--- config.mk ---
export PLATFORM = ihp-sg13g2
export DESIGN_NAME = sram22_2048x8_ctrl
export DESIGN_NICKNAME = d
export VERILOG_FILES = /design/src/rtl/sram22_ctrl_pkg.sv /design/src/rtl/sram22_rsp_fifo.sv /design/src/rtl/sram22_2048x8_ctrl.sv
export SDC_FILE = /design/constraint.sdc
export NUM_CORES = 1
export LEC_CHECK = 0
export ABC_CLOCK_PERIOD_IN_PS = 3250
export BUFFER_PORTS_ARGS = -buffer_cell sg13g2_buf_2
export CORE_UTILIZATION = 25
export DETAILED_ROUTE_END_ITERATION = 10
export MAX_ROUTING_LAYER = Metal4
export PLACE_DENSITY_LB_ADDON = 0.25
export RECOVER_POWER = 25
export SLEW_MARGIN = 30
export SYNTH_ARGS = -nofsm -noshare
export SYNTH_HDL_FRONTEND = slang
export SYNTH_SLANG_ARGS = --single-unit
--- constraint.sdc ---
create_clock -name clk -period 3.25 [get_ports clk]
set_input_delay 0.975 -clock clk [delete_from_list [all_inputs] [get_ports clk]]
set_output_delay 0.975 -clock clk [all_outputs]
set_load 0.1 [all_outputs]
--- src/rtl/sram22_ctrl_pkg.sv ---
// sram22_ctrl_pkg: shared macro geometry and controller state encoding
package sram22_ctrl_pkg;
    localparam int ADDR_WIDTH  = 11;
    localparam int DATA_WIDTH  = 8;
    localparam int WMASK_WIDTH = 8;
    typedef enum logic {INIT = 1'b0, RUN = 1'b1} state_t;
endpackage

--- src/rtl/sram22_rsp_fifo.sv ---
// sram22_rsp_fifo: small synchronous FIFO holding captured read data; any depth >= 2
module sram22_rsp_fifo #(
    parameter int DEPTH = 3,
    parameter int DW    = 8,
    parameter int CW    = $clog2(DEPTH + 1)
) (
    input  logic          clk,
    input  logic          rst,
    input  logic          push,
    input  logic [DW-1:0] din,
    input  logic          pop,
    output logic [CW-1:0] count,
    output logic [DW-1:0] head
);
    localparam int PW = $clog2(DEPTH);
    logic [DW-1:0] mem [DEPTH];
    logic [PW-1:0] wr_ptr, rd_ptr;
    function automatic logic [PW-1:0] nxt(input logic [PW-1:0] p);
        return p == PW'(DEPTH - 1) ? '0 : p + PW'(1);
    endfunction
    always_ff @(posedge clk) begin
        if (rst) begin
            wr_ptr <= '0;
            rd_ptr <= '0;
            count  <= '0;
        end else begin
            if (push) wr_ptr <= nxt(wr_ptr);
            if (pop) rd_ptr <= nxt(rd_ptr);
            count <= count + CW'(push) - CW'(pop);
        end
    end
    always_ff @(posedge clk) if (push) mem[wr_ptr] <= din;
    assign head = mem[rd_ptr];
    // The upstream credit rule guarantees these never fire
    always_ff @(posedge clk) begin
        if (!rst) begin
            assert (!(push && !pop && count == CW'(DEPTH)));
            assert (!(pop && count == '0));
        end
    end
endmodule

--- src/rtl/sram22_2048x8_ctrl.sv ---
// sram22_2048x8_ctrl: valid/ready front-end for the sram22 2048x8 macro with
// optional post-reset zero-fill and a credit-managed read response FIFO
module sram22_2048x8_ctrl
    import sram22_ctrl_pkg::*;
#(
    parameter int RSP_DEPTH = 3,
    parameter bit INIT_ZERO = 1'b1
) (
    input  logic                   clk,
    input  logic                   rst,
    input  logic                   req_valid,
    output logic                   req_ready,
    input  logic                   req_we,
    input  logic [ADDR_WIDTH-1:0]  req_addr,
    input  logic [WMASK_WIDTH-1:0] req_wmask,
    input  logic [DATA_WIDTH-1:0]  req_din,
    output logic                   rsp_valid,
    input  logic                   rsp_ready,
    output logic [DATA_WIDTH-1:0]  rsp_data,
    output logic                   init_done,
    output logic                   sram_rstb,
    output logic                   sram_ce,
    output logic                   sram_we,
    output logic [WMASK_WIDTH-1:0] sram_wmask,
    output logic [ADDR_WIDTH-1:0]  sram_addr,
    output logic [DATA_WIDTH-1:0]  sram_din,
    input  logic [DATA_WIDTH-1:0]  sram_dout
);
    localparam int CW = $clog2(RSP_DEPTH + 1);
    localparam int UW = CW + 1;
    state_t state;
    logic [ADDR_WIDTH-1:0] init_cnt;
    logic inflight, accept, pop, in_init;
    logic [CW-1:0] occ;
    logic [UW-1:0] used;
    // Credits count both queued data and the read still inside the macro
    assign used      = {1'b0, occ} + UW'(inflight);
    assign req_ready = !rst && state == RUN && used < UW'(RSP_DEPTH);
    assign accept    = req_valid && req_ready;
    assign in_init   = state == INIT;
    assign init_done = state == RUN;
    assign rsp_valid = occ != '0;
    assign pop       = rsp_valid && rsp_ready;
    assign sram_rstb = !rst;
    assign sram_ce    = in_init || accept;
    assign sram_we    = in_init || (accept && req_we);
    assign sram_wmask = in_init ? '1 : accept ? req_wmask : '0;
    assign sram_addr  = in_init ? init_cnt : accept ? req_addr : '0;
    assign sram_din   = accept ? req_din : '0;
    always_ff @(posedge clk) begin
        if (rst) begin
            state    <= INIT_ZERO ? INIT : RUN;
            init_cnt <= '0;
            inflight <= 1'b0;
        end else begin
            inflight <= accept && !req_we;
            if (in_init) begin
                init_cnt <= init_cnt + ADDR_WIDTH'(1);
                if (init_cnt == '1) state <= RUN;
            end
        end
    end
    sram22_rsp_fifo #(.DEPTH(RSP_DEPTH), .DW(DATA_WIDTH), .CW(CW)) u_fifo (
        .clk  (clk),
        .rst  (rst),
        .push (inflight),
        .din  (sram_dout),
        .pop  (pop),
        .count(occ),
        .head (rsp_data)
    );
endmodule

==> results of run 1 <==
final timing paths:
kind / end / from / slack [ps]
setup / recovery: sram_addr[4] / rst / 280
hold / removal: u_fifo.mem[2][7]$_DFFE_PP_ / u_fifo.mem[2][7]$_DFFE_PP_ / 320
setup reg to reg: u_fifo.mem[0][7]$_DFFE_PP_ / inflight$_SDFF_PP0_ / 2110
hold reg to reg: u_fifo.mem[2][7]$_DFFE_PP_ / u_fifo.mem[2][7]$_DFFE_PP_ / 320
power breakdown:
| part | switching [mW] | internal [mW] |
|---|---|---|
| combinational | 0.0476 | 0.0285 |
| clock | 0.122 | 0.104 |
| sequential | 0.00667 | 0.759 |
area by class of cell:
type | instances | share of cell area [%]
timing repair buffer | 94 | 20.8
sequential | 45 | 37.9
clock inverter | 3 | 0.281
tie | 45 | 5.62
clock buffer | 9 | 2.25
inverter | 13 | 1.72
multi-input combinational | 169 | 31.4
cells by family after synthesis:
family	share of synthesized area, %
and+or+nand+nor	18.4
DFF	51.4
AOI/OAI and AO/OA	10.2
buffers and inverters	6.01
muxes	10.2
xor gates and xnor gates	3.72
other	0.169
layout by cell type (no fill, tap or decap), drive strengths merged, types with 3 or more instances in the layout:
cell type and count:
and2 10, nand2 16, nor2b 23, tiehi 45, mux2 24, a21oi 14, o21ai 20, nor3 4
xor2 3, nor2 19, nor4 6, a21o 10, buf 103, nand3 4, xnor2 8, dfrbpq 45
inv 16
registers in the layout, summed over array words and instances (netlist names), named ones only:
signal / cells
u_fifo.mem: 24
init_cnt: 11
u_fifo.count: 2
u_fifo.rd_ptr: 2
u_fifo.wr_ptr: 2
inflight: 1
init_done: 1
layer usage:
metal,global-route usage [%],wire length (um),vias up
Metal5,-,0,-
Metal2,10.4,4390,831
Metal1,-,-,1070
Metal3,7.59,4060,2
Metal4,0,15,0
metrics by stage:
stage,cells,setup TNS (ps)
global placement,366,0
global route,378,0
finish,378,0
floorplan,284,-525
detailed placement,366,0
CTS,378,0
==> impl_metrics.csv, run 1 <==
group,metric,value,unit
outcome,run_status,"completed",
sta,timing.final.ws_setup,281,ps
detailed_routing,antenna_violating_nets_post_route,0,
yosys,postSynth.topFlopCell,"dfrbpq_1",
grt,first_global_vias,2153,
yosys,synthDominantAreaCellType,"dfrbpq_1",
yosys,synth_most_common_cell,"dfrbpq_1",
floorplan,die_outline_width,166,um
yosys,synth_largest_type_area_fraction,51.4,%
hold_path,timing.hold.worst_path_depth,1,
floorplan,boundaryPins,81,
sta,crit_share_post_route,91.4,%
critical_path,timing.reg2reg.worst_path_depth,4,
detailed_routing,routed_wl,8460,um
sta,hold_ws,319,ps
yosys,leading_cell_types_by_total_area_after_synthesis,"dfrbpq_1 51%, mux2_1 10%, nor2b_1 4.7%, o21ai_1 4.2%, nor2_1 3.2%",
grt,grt_start_max_net_pins,9,
place,place_hpwl,6960,um
grt,grt_use_total,6.14,%
detailed_routing,firstDrtPassIters,4,
yosys,synth_seq_area_share,51.4,%
yosys,synthesis.area,0.00429,mm^2
power,p_per_area,184,mW/mm^2
clock_tree,clk_latency,230,ps
sta,timing.final.crit_period,2970,ps
sta,hold_violations,0,
finish,n_antenna_cell,0,
power,totalPowerFinal,1.07,mW
critical_path,critical_path_buf_inv_count,4,
critical_path,crit_required,2270,ps
critical_path,crit_path_frequent_cell,"buf_1",
sta,drv_fanout,0,
finish,final_core_util,34.6,%
floorplan,core_area,0.0168,mm^2
critical_path,cp.arrival,1990,ps
finish,number_of_nets_in_the_final_layout,417,
detailed_routing,dr.first_iter.drc_count,54,
floorplan,num_tap_cells,0,
yosys,synth_top_cells_by_count,"45 x dfrbpq_1, 24 x mux2_1, 22 x nor2b_1, 20 x o21ai_1, 19 x nor2_1",
floorplan,start_util,25.6,%
critical_path,path_cells,"buf_1 -> inv_16 -> and3_2 -> and2_2 -> buf_1 -> a21o_1 -> buf_2",
hold_path,min_path_type,"flip-flop to flip-flop",
yosys,flip_flop_and_latch_count_after_synthesis,45,
clock_tree,cts_buffer_depth,2,
critical_path,element_type_at_the_critical_path_start,"input pin",
finish,syn2layout_area_growth,35.5,%
critical_path,crit_path_end_kind,"output pin",
sta,rsz0062_at_grt,"false",
sta,worst_pin_slew,305,ps
sta,clock.fmax,337,MHz
floorplan,die_y_extent,166,um
clock_tree,clk_transition_reported_paths,40,ps
detailed_routing,viasPerCell,5.03,
finish,multi_input_area,0.00182,mm^2
sta,timing.slew.headroom,87.9,%
place,routabilityCongestion,0.706,
place,io_buffers,80,
clock_tree,post_cts_resize_count,0,
sta,finalMaxSlewViolations,0,
yosys,ys.warnings.count,1,
floorplan,placementRows,34,
clock_tree,postCtsSetupRepairBufs,0,
critical_path,max_stage_delay,210,ps
detailed_routing,vias,1903,
clock_tree,total_clock_buffers_created_by_cts,9,
finish,register_area,0.00220,mm^2
power,power_leakage,710,nW
sta,report.final.setup_viol,0,
clock_tree,tritoncts,"done",
power,ir_worst_vdd,1.89,mV
finish,final.fill_count,1144,
sta,fin_skew,3.22,ps
grt,antenna_found_initial,0,
clock_tree,cts.hold.buffers_added,0,
critical_path,setup.worst_path.class,"input pin to output pin",
clock_tree,cts-htree-levels,3,
critical_path,critical_path_peak_fanout,8,
finish,drive_above_1_share,22.8,%
place,place_area,0.00568,mm^2
place,pre_cts_slack,336,ps
yosys,syn-instance-count,240,
grt,first_pass_grt_wire_length,13600,um
clock_tree,cts_num_sinks,45,
critical_path,critPathTopFamily,"buffers and inverters",
job,maxCapViolCount,0,
finish,design_area,0.00581,mm^2
detailed_routing,wl_per_cell,22.4,um
detailed_routing,drc,0,
yosys,yosys.cell_types.count,31,
yosys,postSynthAreaPerCell,17.9,um^2
critical_path,path_depth,7,
floorplan,die_area,0.0275,mm^2
critical_path,crit_path_top_delay_cell,"buf_1",
grt,grt_overflow_total,0,
clock_tree,clock-root-buffer,"buf_4",
Power figures use the tool's default switching activity.
==> inputs of run 2 (changes only) <==
--- a/config.mk
+++ b/config.mk
@@ -7,7 +7,7 @@
 export LEC_CHECK = 0
 export ABC_CLOCK_PERIOD_IN_PS = 3250
 export BUFFER_PORTS_ARGS = -buffer_cell sg13g2_buf_2
-export CORE_UTILIZATION = 25
+export CORE_UTILIZATION = 45
 export DETAILED_ROUTE_END_ITERATION = 10
 export MAX_ROUTING_LAYER = Metal4
 export PLACE_DENSITY_LB_ADDON = 0.25
@@ -15,4 +15,5 @@
 export SLEW_MARGIN = 30
 export SYNTH_ARGS = -nofsm -noshare
 export SYNTH_HDL_FRONTEND = slang
+export SYNTH_HIERARCHICAL = 1
 export SYNTH_SLANG_ARGS = --single-unit
==> impl_metrics.csv, run 2 <==
group,metric,value,unit
power,totalPowerFinal,1.11,mW
power,power_leakage,254,nW
sta,drv_fanout,0,
clock_tree,post_cts_resize_count,0,
floorplan,num_tap_cells,0,
yosys,synth_seq_area_share,51.2,%
sta,rsz0062_at_grt,"false",
critical_path,setup.worst_path.class,"input pin to output pin",
floorplan,boundaryPins,81,
detailed_routing,viasPerCell,5.01,
floorplan,die_y_extent,133,um
floorplan,die_outline_width,133,um
place,place_area,0.00558,mm^2
critical_path,crit_path_top_delay_cell,"buf_2",
power,power_report.internal_total,0.908,mW
yosys,postSynthAreaPerCell,18.0,um^2
finish,design_area,0.00570,mm^2
finish,most-common-layout-cells,"63 x buf_2, 45 x dfrbpq_1, 45 x tiehi",
clock_tree,total_clock_buffers_created_by_cts,9,
floorplan,die_area,0.0177,mm^2
sta,finalMaxSlewViolations,0,
critical_path,regToRegSetupSlack,1970,ps
clock_tree,clock-root-buffer,"buf_4",
hold_path,min_path_type,"flip-flop to flip-flop",
power,ir_worst_vdd,1.93,mV
detailed_routing,firstDrtPassIters,4,
clock_tree,cts-htree-levels,3,
detailed_routing,antenna_violating_nets_post_route,0,
sta,clock.fmax,334,MHz
yosys,synthDominantAreaCellType,"dfrbpq_1",
place,pre_cts_slack,290,ps
power,p_per_area,195,mW/mm^2
finish,syn2layout_area_growth,32.4,%
critical_path,critical_path_peak_fanout,7,
critical_path,element_type_at_the_critical_path_start,"input pin",
yosys,leading_cell_types_by_total_area_after_synthesis,"dfrbpq_1 51%, mux2_1 11%, o21ai_1 4.4%, nor2b_1 4.0%, nor2_1 3.0%",
sta,report.final.setup_viol,0,
power,power.share.sequential,69.6,%
grt,first_pass_grt_wire_length,12700,um
critical_path,critPathTopFamily,"buffers and inverters",
detailed_routing,drc,0,
floorplan,placementRows,25,
critical_path,max_stage_delay,210,ps
clock_tree,clk_latency,230,ps
yosys,flip_flop_and_latch_count_after_synthesis,45,
yosys,postSynth.topFlopCell,"dfrbpq_1",
place,routabilityCongestion,0.729,
yosys,ys.warnings.count,4,
floorplan,core_area,0.00921,mm^2
yosys,synthesis.area,0.00431,mm^2
sta,hold_ws,319,ps
detailed_routing,vias,1888,
finish,regMostFlops,"u_fifo/mem",
clock_tree,cts_buffer_depth,2,
yosys,synth_top_cells_by_count,"45 x dfrbpq_1, 26 x mux2_1, 21 x o21ai_1, 19 x nor2b_1, 18 x nor2_1",
detailed_routing,routed_wl,7950,um
floorplan,start_util,46.8,%
detailed_routing,wl_per_cell,21.1,um
sta,fin_skew,3.87,ps
power,netSwitchingPower,0.206,mW
clock_tree,postCtsSetupRepairBufs,0,
sta,worst_pin_slew,492,ps
finish,flip_flop_count_of_the_largest_register_all_copies_and_words_added,24,
finish,drive_above_1_share,22.5,%
grt,first_global_vias,2040,
detailed_routing,dr.first_iter.drc_count,86,
grt,antenna_found_initial,0,
critical_path,crit_path_end_kind,"output pin",
finish,final_common_cell,"buf_2",
grt,grt_overflow_total,0,
finish,biggestRegsByFlops,"u_fifo/mem: 24 flops, init_cnt: 11 flops",
clock_tree,cts_num_sinks,45,
clock_tree,clk_transition_reported_paths,50,ps
sta,timing.final.ws_setup,256,ps
critical_path,crit_path_frequent_cell,"buf_1",
power,power.combinational.fraction,10.2,%
yosys,synth_largest_type_area_fraction,51.2,%
sta,timing.final.crit_period,2990,ps
yosys,synth_most_common_cell,"dfrbpq_1",
power,p_sw_share,18.5,%
critical_path,critical_path_buf_inv_count,4,
sta,timing.slew.headroom,80.4,%
sta,crit_share_post_route,92.1,%
outcome,run_status,"completed",
finish,number_of_nets_in_the_final_layout,416,
grt,grt_start_max_net_pins,9,
place,io_buffers,80,
sta,hold_violations,0,
yosys,yosys.cell_types.count,30,
power,fraction_of_power_consumed_by_the_clock_network,20.2,%
grt,grt_use_total,8.99,%
clock_tree,cts.hold.buffers_added,0,
job,maxCapViolCount,0,
sta,timing.setup.tns,0,ps
clock_tree,tritoncts,"done",
critical_path,path_cells,"buf_1 -> inv_16 -> and3_2 -> and2_2 -> buf_1 -> a21o_1 -> buf_2",
critical_path,cp.arrival,2020,ps
yosys,syn-instance-count,240,
critical_path,crit_required,2270,ps
place,place_hpwl,6490,um
finish,n_antenna_cell,0,
==> run 2: area by class of cell <==
cell class | count | area, um^2
Clock buffer | 9 | 131
Clock inverter | 3 | 16.3
Fill cell | 493 | 3500
Inverter | 14 | 105
Multi-Input combinational cell | 168 | 1830
Sequential cell | 45 | 2200
Tie cell | 45 | 327
Timing Repair Buffer | 93 | 1090
==> run 2: worst register-to-register path, stage by stage (launching register included) <==
cell and delay, ps:
dfrbpq_1 260, nor2b_1 200, nor2b_1 450, mux2_1 260
==> run 2: power by group through the flow <==
stage | combinational [mW] | sequential, mW | clock, mW
floorplan | 0.0795 | 0.782 | 0
global placement | 0.112 | 0.784 | 0
detailed placement | 0.114 | 0.785 | 0
CTS | 0.115 | 0.775 | 0.232
global route | 0.122 | 0.776 | 0.254
finish | 0.114 | 0.775 | 0.225
==> run 2: kinds of logic after synthesis <==
| group | count (synthesis) | share of synthesized area [%] |
|---|---|---|
| XOR/XNOR | 12 | 4.04 |
| AO/OA/AOI/OAI | 41 | 9.35 |
| multiplexers | 26 | 10.9 |
| flip-flops | 45 | 51.2 |
| other | 2 | 0.337 |
| AND/OR/NAND/NOR | 89 | 18.1 |
| buffers and inverters | 25 | 6.02 |
==> run 2: worst paths after layout <==
kind	start	endpoint	cells past startpoint
worst min-delay path	u_fifo/mem[2][1]$_DFFE_PP_	u_fifo/mem[2][1]$_DFFE_PP_	1
worst min register to register	u_fifo/mem[2][1]$_DFFE_PP_	u_fifo/mem[2][1]$_DFFE_PP_	1
worst max register to register	inflight$_SDFF_PP0_	u_fifo/mem[0][4]$_DFFE_PP_	3
worst max-delay path	rst	sram_addr[1]	7
==> run 2: per-layer routing <==
metal   wire [um]  vias to the layer above  global-route usage (%)  part of all wire (%)
Metal1          -                     1065                       -                     -
Metal2       4310                      801                    16.4                    54
Metal3       3520                       22                    10.2                    44
Metal4        126                        0                       0                   1.6
Metal5          0                        -                       -                     0
==> run 2: metrics by stage <==
step,util [%],std cells
2_1_floorplan,-,283
5_1_grt,62.0,377
6_report,62.0,377
3_5_place_dp,60.6,365
4_1_cts,62.2,377
3_3_place_gp,60.6,365
